**config.mk**
```make
export PLATFORM = ihp-sg13g2
export DESIGN_NAME = riscv_v_wb_stage
export DESIGN_NICKNAME = d
export VERILOG_FILES = /design/src/rtl/riscv_v_wb_stage.sv
export SDC_FILE = /design/constraint.sdc
export NUM_CORES = 1
export LEC_CHECK = 0
export BUFFER_PORTS_ARGS = -buffer_cell sg13g2_buf_2
export CORE_UTILIZATION = 35
export CTS_BUF_LIST = sg13g2_buf_16
export CTS_CLUSTER_DIAMETER = 150
export CTS_CLUSTER_SIZE = 6
export DETAILED_ROUTE_END_ITERATION = 8
export REMOVE_ABC_BUFFERS = 1
export SLEW_MARGIN = 40
export SYNTH_ARGS = -nofsm -noshare
export SYNTH_HDL_FRONTEND = slang
export SYNTH_SLANG_ARGS = --single-unit
export TNS_END_PERCENT = 50
```
**constraint.sdc**
```tcl
create_clock -name clk -period 2.6 [get_ports clk]
set_clock_uncertainty 0.15 [all_clocks]
set_input_delay 0.52 -clock clk [delete_from_list [all_inputs] [get_ports clk]]
set_output_delay 0.52 -clock clk [all_outputs]
set_load 0.01 [all_outputs]
```
**src/rtl/riscv_v_wb_stage.sv**
```systemverilog
// Vector writeback stage: buffers execute results in an in-order queue and retires them
// as one-cycle write strobes to the vector, mask and shared integer register files.
module riscv_v_wb_stage #(
    parameter int DATA_W = 128,
    parameter int ADDR_W = 5,
    parameter int INT_W  = 32,
    parameter int BE_W   = DATA_W / 8,
    parameter int DEPTH  = 2
) (
    input  logic                       clk,
    input  logic                       rst,
    input  logic                       flush,

    input  logic                       exe_valid,
    output logic                       exe_ready,
    input  logic [ADDR_W-1:0]          exe_vd,
    input  logic [BE_W-1:0]            exe_be,
    input  logic [DATA_W-1:0]          exe_data,
    input  logic                       exe_mask_we,
    input  logic [BE_W-1:0]            exe_mask_data,
    input  logic                       exe_int_we,
    input  logic [ADDR_W-1:0]          exe_int_rd,
    input  logic [INT_W-1:0]           exe_int_data,

    output logic [BE_W-1:0]            rf_wr_en,
    output logic [ADDR_W-1:0]          rf_wr_addr,
    output logic [DATA_W-1:0]          rf_wr_data,

    output logic                       mask_rf_wr_en,
    output logic [ADDR_W-1:0]          mask_rf_wr_addr,
    output logic [BE_W-1:0]            mask_rf_wr_data,

    output logic                       int_wr_req,
    input  logic                       int_wr_gnt,
    output logic [ADDR_W-1:0]          int_wr_addr,
    output logic [INT_W-1:0]           int_wr_data,

    input  logic [ADDR_W-1:0]          fwd_addr,
    output logic                       fwd_hit,
    output logic [BE_W-1:0]            fwd_be,
    output logic [DATA_W-1:0]          fwd_data,

    output logic [$clog2(DEPTH):0]     occupancy
);

    localparam int PTR_W = (DEPTH > 1) ? $clog2(DEPTH) : 1;
    localparam int OCC_W = $clog2(DEPTH) + 1;
    localparam logic [OCC_W-1:0] FULL_OCC = OCC_W'(DEPTH);

    typedef struct packed {
        logic [ADDR_W-1:0] vd;
        logic [BE_W-1:0]   be;
        logic [DATA_W-1:0] data;
        logic              mask_we;
        logic [BE_W-1:0]   mask_data;
        logic              int_we;
        logic [ADDR_W-1:0] int_rd;
        logic [INT_W-1:0]  int_data;
    } entry_t;

    entry_t           queue [DEPTH];
    entry_t           head;
    entry_t           incoming;
    logic [PTR_W-1:0] head_ptr;
    logic [PTR_W-1:0] tail_ptr;
    logic [OCC_W-1:0] occ;
    logic             not_empty;
    logic             retire;
    logic             accept;

    assign not_empty = (occ != '0);
    assign head      = queue[head_ptr];

    // A head waiting for the integer port stays put in full; nothing is written piecemeal.
    assign retire    = not_empty && !flush && (!head.int_we || int_wr_gnt);
    assign exe_ready = (occ < FULL_OCC) || retire;
    assign accept    = exe_valid && exe_ready && !flush;
    assign occupancy = occ;

    always_comb begin
        incoming           = '0;
        incoming.vd        = exe_vd;
        incoming.be        = exe_be;
        incoming.data      = exe_data;
        incoming.mask_we   = exe_mask_we;
        incoming.mask_data = exe_mask_data;
        incoming.int_we    = exe_int_we;
        incoming.int_rd    = exe_int_rd;
        incoming.int_data  = exe_int_data;
    end

    // NOTE: queue storage has no reset; occupancy alone defines which slots are valid,
    // and every output derived from storage is gated by it.
    always_ff @(posedge clk) begin
        if (accept) begin
            queue[tail_ptr] <= incoming;
        end
    end

    // NOTE: sequential state uses non-blocking assignments so all registers update
    // from the same pre-edge values.
    always_ff @(posedge clk or posedge rst) begin
        if (rst) begin
            head_ptr <= '0;
            tail_ptr <= '0;
            occ      <= '0;
        end else if (flush) begin
            head_ptr <= '0;
            tail_ptr <= '0;
            occ      <= '0;
        end else begin
            if (accept) begin
                tail_ptr <= tail_ptr + 1'b1;
            end
            if (retire) begin
                head_ptr <= head_ptr + 1'b1;
            end
            case ({accept, retire})
                2'b10:   occ <= occ + 1'b1;
                2'b01:   occ <= occ - 1'b1;
                default: occ <= occ;
            endcase
        end
    end

    // NOTE: every output assigned here gets a default first so no latch is inferred.
    always_comb begin
        rf_wr_en        = '0;
        rf_wr_addr      = '0;
        rf_wr_data      = '0;
        mask_rf_wr_en   = 1'b0;
        mask_rf_wr_addr = '0;
        mask_rf_wr_data = '0;
        int_wr_req      = 1'b0;
        int_wr_addr     = '0;
        int_wr_data     = '0;
        if (not_empty) begin
            rf_wr_addr      = head.vd;
            rf_wr_data      = head.data;
            mask_rf_wr_addr = head.vd;
            mask_rf_wr_data = head.mask_data;
            int_wr_addr     = head.int_rd;
            int_wr_data     = head.int_data;
            int_wr_req      = head.int_we && !flush;
        end
        if (retire) begin
            rf_wr_en      = head.be;
            mask_rf_wr_en = head.mask_we;
        end
    end

    // Walk oldest to youngest so the last match, the youngest writer, wins.
    always_comb begin
        fwd_hit  = 1'b0;
        fwd_be   = '0;
        fwd_data = '0;
        for (int k = 0; k < DEPTH; k++) begin
            if (OCC_W'(k) < occ) begin
                if (queue[head_ptr + PTR_W'(k)].vd == fwd_addr &&
                    queue[head_ptr + PTR_W'(k)].be != '0) begin
                    fwd_hit  = 1'b1;
                    fwd_be   = queue[head_ptr + PTR_W'(k)].be;
                    fwd_data = queue[head_ptr + PTR_W'(k)].data;
                end
            end
        end
    end

endmodule

```
# [Yosys cells after proc, flatten, opt, wreduce, memory -nomap -nowiden]
# Memories as Yosys holds them, arrays and structs flattened.
# Cells that the tools add are included.
[word_totals] reg_bits=4 mem_bits_rw=408 input_bits=214 out_inout_bits=357 elab_cells=60 memories=1
[op_classes] n_addsub=4 magnitude_cmp=3 eq_ne=4 n_mux=28 reduce_logical=17
[memory_table] memory="queue" depth=2 width=204 rd=2 rd_clocked_by_memory_dff=0 write_ports=1 line="61" text="entry_t queue [DEPTH];"
[ops] operator="128-bit two-way mux" count=5
[ops] operator="16-bit two-way mux" count=6
[ops] operator="32-bit two-way mux" count=1
[ops] operator="16-bit nonzero test" count=2
[ops] operator="1-bit two-way mux" count=12
[ops] operator="5-bit equality test" count=2
[ops] operator="5-bit two-way mux" count=2
[ops] operator="1-bit logical AND" count=7
[ops] operator="2-bit nonzero test" count=3
[ops] operator="1-bit by 2-bit < comparator with 1-bit output (first input constant)" count=2
[ops] operator="2-bit one-hot mux with 2 select lines" count=1
[ops] operator="3-bit nonzero test" count=1
[ops] operator="1-bit adder (second input constant)" count=2
[ops] operator="2-bit by 1-bit adder with 2-bit output (second input constant)" count=1
[ops] operator="2-bit by 1-bit equality test with 1-bit output (second input constant)" count=1
[ops] operator="2-bit equality test (second input constant)" count=1
[ops] operator="1-bit zero test" count=2
[ops] operator="1-bit logical OR" count=2
[ops] operator="2-bit < comparator (second input constant)" count=1
[ops] operator="2-bit two-way mux" count=1
[ops] operator="2-bit by 1-bit subtractor with 2-bit output (second input constant)" count=1

# [Logic depth before layout (Yosys ltp)]
# Gate-level depths: netlist of the first run.
# An unclocked memory read counts as a cell.
[logic_depth] word_depth=10 mapped_depth=13

# [Worst setup path after synthesis of the first run]
# Ideal clock, no wire load.
[synth_path] kind="input -> output" from="input port fwd_addr[1]" to="output port fwd_data[0]" arrival_time_ns=1.551 required_ns=1.930 path_slack_ns=0.379 stages=11 path_buffers=5 path_cell_list="xnor2_1 nand4_1 buf_4 or3_1 buf_4 a21o_1 buf_8 buf_16 buf_16 a22oi_1 inv_1"
[synth_via] elab_chain_cells=6 word_cells_on_any_way=8 cone_classes="eq/ne (2); mux (4); reduce/logical (2)"
[synth_rtl] item="start: declaration" line="38" text="input logic [ADDR_W-1:0] fwd_addr,"
[synth_rtl] item="5-bit equality test" line="159" text="if (queue[head_ptr + PTR_W'(k)].vd == fwd_addr &&"
[synth_rtl] item="1-bit logical AND" line="159"
[synth_rtl] item="128-bit two-way mux" line="159"
[synth_rtl] item="128-bit two-way mux" line="158" text="if (OCC_W'(k) < occ) begin"
[synth_rtl] item="128-bit two-way mux" line="159"
[synth_rtl] item="128-bit two-way mux (*)" line="158"
[synth_rtl] item="end: declaration" line="41" text="output logic [DATA_W-1:0] fwd_data,"
# Every way passes the cells marked *; elsewhere a longest branch is shown, timed or not.

# [Final worst setup path of the first run]
[layout_path] from="register head_ptr" to="output port fwd_be[0]"
[layout_via] elab_chain_cells=7 word_cells_on_any_way=12 cone_classes="add/sub (1); eq/ne (2); mux (4); reduce/logical (4); memory (1)"
[layout_rtl] item="start: declaration" line="64" text="logic [PTR_W-1:0] head_ptr;"
[layout_rtl] item="start signal: assignment" line="116" text="head_ptr <= head_ptr + 1'b1;"
[layout_rtl] item="memory read 2 x 204 bit (*)"
[layout_rtl] item="16-bit nonzero test or 5-bit equality test (tied branches)" line="160, 159"
[layout_rtl] item="1-bit logical AND" line="159"
[layout_rtl] item="16-bit two-way mux" line="159"
[layout_rtl] item="16-bit two-way mux" line="158"
[layout_rtl] item="16-bit two-way mux" line="159"
[layout_rtl] item="16-bit two-way mux (*)" line="158"
[layout_rtl] item="end: declaration" line="40" text="output logic [BE_W-1:0] fwd_be,"
# Marked as above.

==> results of run 1 <==
[cells in the final DEF (no fill, tap or decap), drive strengths merged]
| cell | Yosys | routed |
|---|---|---|
| nand2b | 3 | 3 |
| nor2 | 24 | 24 |
| or3 | 1 | 1 |
| a21oi | 203 | 203 |
| buf | 165 | 946 |
| tiehi | 1 | 408 |
| o21ai | 6 | 6 |
| nor4 | 10 | 10 |
| mux2 | 419 | 419 |
| nor3 | 7 | 7 |
| nor2b | 8 | 8 |
| inv | 130 | 131 |
| nand3b | 1 | 1 |
| or2 | 2 | 2 |
| xor2 | 1 | 1 |
| or4 | 2 | 2 |
| nand2 | 368 | 368 |
| xnor2 | 10 | 10 |
| nand4 | 2 | 2 |
| a22oi | 128 | 128 |
| and2 | 34 | 34 |
| dfrbpq | 412 | 412 |
| and4 | 2 | 2 |
| a21o | 19 | 19 |
[layout make-up]
| class | count | area share |
|---|---|---|
| Sequential cell | 412 | 0.391 |
| Multi-Input combinational cell | 1250 | 0.288 |
| Timing Repair Buffer | 849 | 0.164 |
| Clock buffer | 97 | 0.0852 |
| Tie cell | 408 | 0.0573 |
| Inverter | 130 | 0.0138 |
| Clock inverter | 1 | 0.000140 |
[stage by stage]
step	area (um2)	total power, mW	cells
floorplan	38700	13.7	2200
global placement	46200	14.2	3019
detailed placement	46200	14.2	3021
CTS	51200	22.0	3133
global route	51700	22.7	3147
finish	51700	21.9	3147
[metal layers]
metal / share of wire / track usage / wire length (um) / vias up
Metal1: - / - / - / 8965
Metal5: 0.00089 / 0 / 85 / -
Metal2: 0.47 / 0.192 / 44900 / 7816
Metal4: 0.019 / 0.000713 / 1860 / 8
Metal3: 0.51 / 0.169 / 49100 / 300
[registers in the layout (all words and copies together), names as in the netlist]
| signal | count |
|---|---|
| queue | 408 |
| occupancy | 2 |
| head_ptr | 1 |
| tail_ptr | 1 |
[final timing paths]
check,startpoint,endpoint,slack [ns],cells past startpoint
setup / recovery,head_ptr,fwd_be[0],-0.18,13
hold / removal,queue[1][33],queue[1][33],0.16,1
setup reg to reg,head_ptr,queue[0][142],0.38,10
hold reg to reg,queue[1][33],queue[1][33],0.16,1
max in group asynchronous,rst,occupancy[1],1.94,2
min in group asynchronous,rst,head_ptr,0.34,2
[kinds of logic (layout without fill, tap and decap cells)]
| logic type | count (synthesis) | count (layout) | share of synthesized area |
|---|---|---|---|
| AOI/OAI and AO/OA | 356 | 356 | 0.0913 |
| other | 1 | 408 | 0.000188 |
| xor gates and xnor gates | 11 | 11 | 0.00413 |
| and+or+nand+nor | 464 | 464 | 0.0920 |
| buffers and inverters | 295 | 1077 | 0.0940 |
| DFF | 412 | 412 | 0.522 |
| muxes | 419 | 419 | 0.197 |
[timing repair]
action,CTS,global route
gates resized for setup,82,51
pin swaps,18,26
setup endpoints to repair,231,206
setup buffers,15,16
[report_power, final]
| group | total (mW) | internal, mW | switching, mW |
|---|---|---|---|
| Clock | 7.65 | 5.40 | 2.24 |
| Sequential | 11.5 | 10.7 | 0.883 |
| Combinational | 2.76 | 1.52 | 1.24 |
| Total | 21.9 | 17.6 | 4.36 |
==> results.cfg, run 1 <==
[worst_hold_path]
hold_class = reg -> reg

[clocking]
clock-sinks = 412
tritoncts.num_buffers = 86
cts-hold-fix-buffers = 0
cts.reportedPaths.clkPinSlew_ns = 0.02
tritoncts = done
clock_latency_reported_for_the_late_side_of_the_worst_skew_pair_ns = 0.33
cts.htree.levels = 4
clockRootBuffer = buf_16
max-clock-path-buffers = 3

[setup_path]
worst_path_dominant_cell_family = buffers and inverters
slowest_stage = dfrbpq_2
critical_path_required_ns = 1.93
slowest_cell_delay_on_critical_path_ns = 0.21
worst-setup-path-type = reg -> out
critical_path_peak_fanout = 8
worstPathArrival_ns = 2.11
cp_cell_instances = buf_8, mux2_1, xnor2_1, nand4_1, buf_2, buf_1, buf_1, or2_1, nor3_1, or2_2, buf_2, a21o_1, buf_2
most_used_cell_cp = buf_2
crit_path_start_kind = flop
timing.critical_path.to_type = output pin
critical_path_buf_inv_count = 6

[layout]
layout.area.seq_mm2 = 0.0202
multi_input_area_mm2 = 0.0149
final_net_count = 3351
finish.utilization = 0.473
drive_above_1_share = 0.253
syn2layout_area_growth_pct = 33.5
antenna-diode-count = 0
fillers = 6335

[routing]
drtPass1Iterations = 5
dr_total_vias = 17089
remaining_drc_errors = 0
totalWireLength_um = 95900
drt.antenna.violating_nets = 0
drt-wirelength-per-cell_um = 30.5
drt_iter0_markers = 719
route.detailed.vias_per_inst = 5.43

[floorplanning]
die-height_um = 367
tap_cells = 0
die_area_mm2 = 0.135
floorplan.io_pins = 571
initial_core_util = 0.354
floorplan.die.width_um = 367
coreArea_mm2 = 0.109
number_of_rows_created_at_floorplan = 87

[synthesis]
seq_area_frac_synth = 0.522
synth_most_common_cell = mux2_1
synth_flop_cell = dfrbpq_1
synth.area.top_cells = dfrbpq_1, mux2_1, nand2_1, a21oi_1, a22oi_1
post_synth_inst_count = 1958
post_synth.cell_area_avg_um2 = 19.8
ys_warns = 1
post_synth_instance_area_mm2 = 0.0387
synth_cell_types = 31
yosys_register_bits = 412
post_synth_most_frequent_cells = mux2_1, dfrbpq_1, nand2_1, a21oi_1, inv_1
post-synth-top-area-cell = dfrbpq_1
synth_top_cell_area_share = 0.522

[power_and_ir_drop]
irDropWorstVdd_mv = 15.9
power_per_cell_area_mw_per_mm2 = 425
p_leak_nw = 3980

[status]
outcome = finished with violations
violations = fanout limit, setup timing

[global_routing]
grt_first_pass_wirelength_um = 140000
maximum_number_of_pins_on_one_net_before_global_route_repair = 17
number_of_antenna_violations_at_the_first_check_in_global_routing = 1
globalRoute.totalOverflow = 0
global_route.usage.total = 0.0901
first_global_vias = 18252

[timing]
max_freq_ghz = 0.359
finalMaxSlewViolations = 0
drv_fanout = 1
hold_violations = 0
period_share = 1.07
grt_setup_unrepaired = yes
final_period_minus_worst_setup_slack_ns = 2.78
timing.final.setup_violations = 144
postLayoutSetupSlackWorst_ns = -0.185
fin_worst_hold_slack_ns = 0.163
maxSlewHeadroom = 0.877
worst-slew-pin-transition_ns = 0.308
tns_ns = -20.49

[place]
detailed_place_hpwl_um = 76800
gp_routability_congestion = 0.616
place_worst_setup_slack_ns = -0.149
placement.io_buffers = 570

[run]
max_cap_viol_count = 0
No activity file was read; power rests on OpenSTA's default activity.
==> run 2: changes to the inputs <==
--- a/config.mk
+++ b/config.mk
@@ -6,6 +6,7 @@
 export NUM_CORES = 1
 export LEC_CHECK = 0
 export BUFFER_PORTS_ARGS = -buffer_cell sg13g2_buf_2
+export CAP_MARGIN = 20
 export CORE_UTILIZATION = 35
 export CTS_BUF_LIST = sg13g2_buf_16
 export CTS_CLUSTER_DIAMETER = 150
==> constraint.sdc (replaced) <==
create_clock -name clk -period 3.5 [get_ports clk]
set_clock_uncertainty 0.15 [all_clocks]
set_input_delay 0.175 -clock clk [delete_from_list [all_inputs] [get_ports clk]]
set_output_delay 0.175 -clock clk [all_outputs]
set_load 0.01 [all_outputs]
==> run 2 against run 1 <==
The flow finishes with violations (fanout limit). Wire length rose by 0.66%. Combinational power shrank 23%. Global-route usage is essentially flat. Design area up 3.6%. Worst hold slack about the same. Worst setup slack better by 0.53 ns. Sequential share of layout area shrank 1.4 points. Critical path type unchanged. Highest routed layer unchanged.
==> results.cfg, run 2 (same netlist as run 1, synthesis figures left out) <==
[timing]
finalMaxSlewViolations = 0
grt_setup_unrepaired = no
worst-slew-pin-transition_ns = 0.427
fin_worst_hold_slack_ns = 0.163
period_share = 0.901
max_freq_ghz = 0.317
final_period_minus_worst_setup_slack_ns = 3.15
hold_violations = 0
drv_fanout = 1
maxSlewHeadroom = 0.830
timing.final.setup_violations = 0

[status]
violations = fanout limit
outcome = finished with violations

[worst_hold_path]
hold_depth = 1
hold_class = reg -> reg

[place]
gp_routability_congestion = 0.634
detailed_place_hpwl_um = 76100
placement.io_buffers = 570

[setup_path]
reg2regPathDepth = 10
worst-setup-path-type = reg -> out
timing.critical_path.to_type = output pin
critical_path_peak_fanout = 8
worstPathArrival_ns = 2.83
critical_path_required_ns = 3.17
crit_path_start_kind = flop

[floorplanning]
tap_cells = 0
die_area_mm2 = 0.135
floorplan.io_pins = 571
die-height_um = 367
coreArea_mm2 = 0.109
number_of_rows_created_at_floorplan = 87
floorplan.die.width_um = 367
initial_core_util = 0.354

[power_and_ir_drop]
p_leak_nw = 3910
power_per_cell_area_mw_per_mm2 = 305
irDropWorstVdd_mv = 7.67

[clocking]
clockRootBuffer = buf_16
ctsResizeCount = 0
cts.htree.levels = 4
cts.reportedPaths.clkPinSlew_ns = 0.02
clock-sinks = 412
tritoncts.num_buffers = 86
tritoncts = done
max-clock-path-buffers = 3
clock_latency_reported_for_the_late_side_of_the_worst_skew_pair_ns = 0.34

[layout]
layout.area.seq_mm2 = 0.0202
commonest_cells_after_routing_fill_and_taps_aside = buf_2, mux2_1, dfrbpq_1, tiehi, nand2_1
antenna-diode-count = 0
syn2layout_area_growth_pct = 38.4
final_net_count = 3520
drive_above_1_share = 0.208
multi_input_area_mm2 = 0.0149
largest_register_ff_count = 408
register_containing_the_most_flip_flops_in_the_final_layout = queue
commonest_non_fill_non_tap_cell_in_the_layout = buf_2
finish.utilization = 0.490
fillers = 6105

[global_routing]
globalRoute.totalOverflow = 0
global_route.usage.total = 0.0905
maximum_number_of_pins_on_one_net_before_global_route_repair = 17
number_of_antenna_violations_at_the_first_check_in_global_routing = 1
first_global_vias = 19031
grt_first_pass_wirelength_um = 142000

[routing]
dr_total_vias = 17705
drt_iter0_markers = 803
drt.antenna.violating_nets = 0
drtPass1Iterations = 4
remaining_drc_errors = 0
route.detailed.vias_per_inst = 5.34
totalWireLength_um = 96600
drt-wirelength-per-cell_um = 29.1

[run]
max_cap_viol_count = 0
==> run 2: through the flow <==
step | setup TNS [ns] | setup WS, ns | area (um2) | cells | total power [mW]
floorplan | -3149.24 | -6.31 | 38700 | 2200 | 10.2
global placement | 0 | 0.624 | 45700 | 3003 | 10.5
global route | 0 | 0.0237 | 53500 | 3316 | 16.9
CTS | 0 | 0.191 | 53500 | 3309 | 16.4
detailed placement | 0 | 0.614 | 45700 | 3003 | 10.5
finish | 0 | 0.346 | 53500 | 3316 | 16.3
==> run 2: critical path, stage by stage (launching register included) <==
cell      delay (ns)
dfrbpq_1        0.22
buf_1           0.19
buf_1           0.21
mux2_1          0.21
xnor2_1         0.07
nand4_1         0.12
buf_2           0.13
nor4_1          0.17
a21o_1          0.16
buf_1           0.27
buf_1           0.21
buf_1           0.23
a22oi_1         0.15
inv_1           0.05
buf_2           0.09
==> run 2: worst paths after layout <==
path | from | slack (ns) | endpoint
setup reg to reg | head_ptr | 0.88 | queue[0][87]
min in group asynchronous | rst | 0.37 | occupancy[0]
hold reg to reg | queue[0][6] | 0.16 | queue[0][6]
setup / recovery | head_ptr | 0.35 | fwd_data[2]
hold / removal | queue[0][6] | 0.16 | queue[0][6]
max in group asynchronous | rst | 2.81 | head_ptr
==> run 2: layout make-up <==
class                           instances  share of cell area
Sequential cell                       412               0.377
Clock inverter                          1            0.000136
Multi-Input combinational cell       1250               0.278
Tie cell                              408              0.0553
Timing Repair Buffer                 1018               0.195
Clock buffer                           97              0.0822
Inverter                              130              0.0132
==> run 2: metal layers <==
| metal | routed length (um) | global-route usage |
|---|---|---|
| Metal2 | 46500 | 0.199 |
| Metal3 | 47800 | 0.164 |
| Metal4 | 2220 | 0.00158 |
| Metal5 | 50 | 0 |
==> run 2: repair_timing <==
item                       4_1_cts  5_1_grt
setup endpoints to repair        0      114
setup buffers                    0        6
hold buffers                   208        1
hold endpoints to repair       416        1
==> run 2: where the power goes <==
| part | total, mW | switching (mW) | internal [mW] |
|---|---|---|---|
| clock network | 5.67 | 1.65 | 4.01 |
| logic | 2.13 | 0.927 | 1.20 |
| registers | 8.55 | 0.637 | 7.92 |
| total | 16.3 | 3.22 | 13.1 |
==> run 3: changes to the inputs <==
--- a/config.mk
+++ b/config.mk
@@ -5,9 +5,10 @@
 export SDC_FILE = /design/constraint.sdc
 export NUM_CORES = 1
 export LEC_CHECK = 0
-export BUFFER_PORTS_ARGS = -buffer_cell sg13g2_buf_2
+export ABC_AREA = 0
+export BUFFER_PORTS_ARGS = -buffer_cell sg13g2_buf_4
 export CAP_MARGIN = 20
-export CORE_UTILIZATION = 35
+export CORE_UTILIZATION = 40
 export CTS_BUF_LIST = sg13g2_buf_16
 export CTS_CLUSTER_DIAMETER = 150
 export CTS_CLUSTER_SIZE = 6
==> run 3 against run 2 <==
The run still ends with fanout limit unresolved. Non-clock buffer count shrank 19. Register-to-register slack better by 0.46 ns. Count of clock-buffer cells in the layout did not move. Design area increased by 5.5%. Worst setup slack got worse by 0.018 ns. Maximum frequency decreased by 0.57%. Utilization grew 10 points. Sequential cell count unchanged. Clock power hardly changed. Global-route usage up 1.6 points. Critical path depth stayed put. Worst hold slack improved by 0.00088 ns.
==> results.cfg, run 3 (same netlist as run 1, synthesis figures left out) <==
[status]
outcome = finished with violations
violations = fanout limit

[clocking]
cts.htree.levels = 4
clock-sinks = 412
clockRootBuffer = buf_16
tritoncts = done
tritoncts.num_buffers = 86
clock_latency_reported_for_the_late_side_of_the_worst_skew_pair_ns = 0.33
cts.reportedPaths.clkPinSlew_ns = 0.02
max-clock-path-buffers = 3

[power_and_ir_drop]
p_clk_frac = 0.343
internal-power_mw = 13.3
power.net_switching_mw = 3.29
irDropWorstVdd_mv = 6.37
proportion_of_total_power_due_to_net_switching = 0.198
power.share.combinational = 0.141
p_leak_nw = 2950
power_per_cell_area_mw_per_mm2 = 294
register_share_of_total_power = 0.516

[setup_path]
worst-setup-path-type = reg -> out
timing.critical_path.to_type = output pin
worstPathArrival_ns = 2.85
critical_path_peak_fanout = 8
crit_path_start_kind = flop
critical_path_required_ns = 3.17

[layout]
drive_above_1_share = 0.208
commonest_cells_after_routing_fill_and_taps_aside = buf_4, mux2_1, dfrbpq_1, tiehi, nand2_1
syn2layout_area_growth_pct = 46.0
final_area_mm2 = 0.0565
commonest_non_fill_non_tap_cell_in_the_layout = buf_4
register_containing_the_most_flip_flops_in_the_final_layout = queue
finish.utilization = 0.594
antenna-diode-count = 0
largest_register_ff_count = 408
final_net_count = 3501

[place]
placement.io_buffers = 570
gp_routability_congestion = 0.609
place_worst_setup_slack_ns = 0.557
placed_cell_area_mm2 = 0.0486
detailed_place_hpwl_um = 79300

[worst_hold_path]
hold_class = reg -> reg

[floorplanning]
floorplan.io_pins = 571
number_of_rows_created_at_floorplan = 81
coreArea_mm2 = 0.0951
die_area_mm2 = 0.120
initial_core_util = 0.407
tap_cells = 0
die-height_um = 346
floorplan.die.width_um = 346

[global_routing]
globalRoute.totalOverflow = 0
global_route.usage.total = 0.107
first_global_vias = 19290
number_of_antenna_violations_at_the_first_check_in_global_routing = 0
maximum_number_of_pins_on_one_net_before_global_route_repair = 17
grt_first_pass_wirelength_um = 148000

[routing]
drt.antenna.violating_nets = 0
drtPass1Iterations = 5
remaining_drc_errors = 0
drt-wirelength-per-cell_um = 30.3
route.detailed.vias_per_inst = 5.54
dr_total_vias = 18254
drt_iter0_markers = 1165
totalWireLength_um = 100000

[timing]
drv_fanout = 1
hold_violations = 0
period_share = 0.906
worst-slew-pin-transition_ns = 0.409
finalMaxSlewViolations = 0
maxSlewHeadroom = 0.837
timing.final.setup_violations = 0
final_period_minus_worst_setup_slack_ns = 3.17
max_freq_ghz = 0.315
grt_setup_unrepaired = no
postLayoutSetupSlackWorst_ns = 0.328

[run]
max_cap_viol_count = 0
[run 3: cell types whose count changed in the layout (fill, tap and decap cells not counted), sizes merged]
cell         before  now
dlygate4sd3     209  208
buf             906  888
[run 3: cell type report]
type                            instances  area (um2)
Tie cell                              408        2960
Clock buffer                           97        4400
Fill cell                            4743       38600
Timing Repair Buffer                  999       13300
Clock inverter                          1        7.26
Sequential cell                       412       20200
Multi-Input combinational cell       1250       14900
Inverter                              130         708
[run 3: worst paths after layout]
| check | from | endpoint | slack (ns) | cells past startpoint |
|---|---|---|---|---|
| max | head_ptr | fwd_data[81] | 0.33 | 14 |
| min | queue[1][3] | queue[1][3] | 0.16 | 1 |
| max reg2reg | head_ptr | queue[0][52] | 1.34 | 8 |
| min reg2reg | queue[1][3] | queue[1][3] | 0.16 | 1 |
| max in group asynchronous | rst | head_ptr | 2.76 | 3 |
| min in group asynchronous | rst | occupancy[1] | 0.42 | 3 |
[run 3: repair_timing]
action	CTS	global route
endpoints found under the setup margin	0	40
hold buffers	208	0
hold endpoints to repair	416	0
resized for setup	0	0
setup buffers	0	3
[run 3: power groups by stage]
stage          sequential (mW)  combinational [mW]  clock, mW
6_report                  8.56                2.34       5.69
5_1_grt                   8.68                2.55       5.93
4_1_cts                   8.57                2.34       5.73
3_5_place_dp              8.60                2.16          0
3_3_place_gp              8.58                2.11          0
2_1_floorplan             8.35                1.83          0
[run 3: per-stage QoR]
step	total power, mW	hold WS, ns	std cells	setup TNS [ns]
final	16.6	0.164	3297	0
after global routing	17.2	0.169	3297	0
after CTS	16.6	0.129	3294	0
after detailed placement	10.8	0.160	2988	0
after global placement	10.7	0.158	2988	0
after floorplan	10.2	0.0777	2200	-3149.24
[run 3: worst max-delay path, cell delays in order, from the launching register on]
cell      delay, ns
dfrbpq_1       0.25
buf_1          0.20
buf_1          0.22
mux2_1         0.21
xnor2_1        0.07
nand4_1        0.12
buf_2          0.12
nor4_1         0.22
a21o_1         0.26
buf_2          0.23
buf_1          0.16
buf_1          0.19
a22oi_1        0.11
inv_1          0.06
buf_4          0.10
[run 3: layer usage]
| metal | routed length [um] | part of all wire | GRT usage | vias up |
|---|---|---|---|---|
| Metal4 | 3360 | 0.034 | 0.00410 | 9 |
| Metal5 | 104 | 0.0010 | 0.000339 | - |
| Metal2 | 49400 | 0.49 | 0.248 | 8484 |
| Metal1 | - | - | - | 9288 |
| Metal3 | 47200 | 0.47 | 0.180 | 473 |
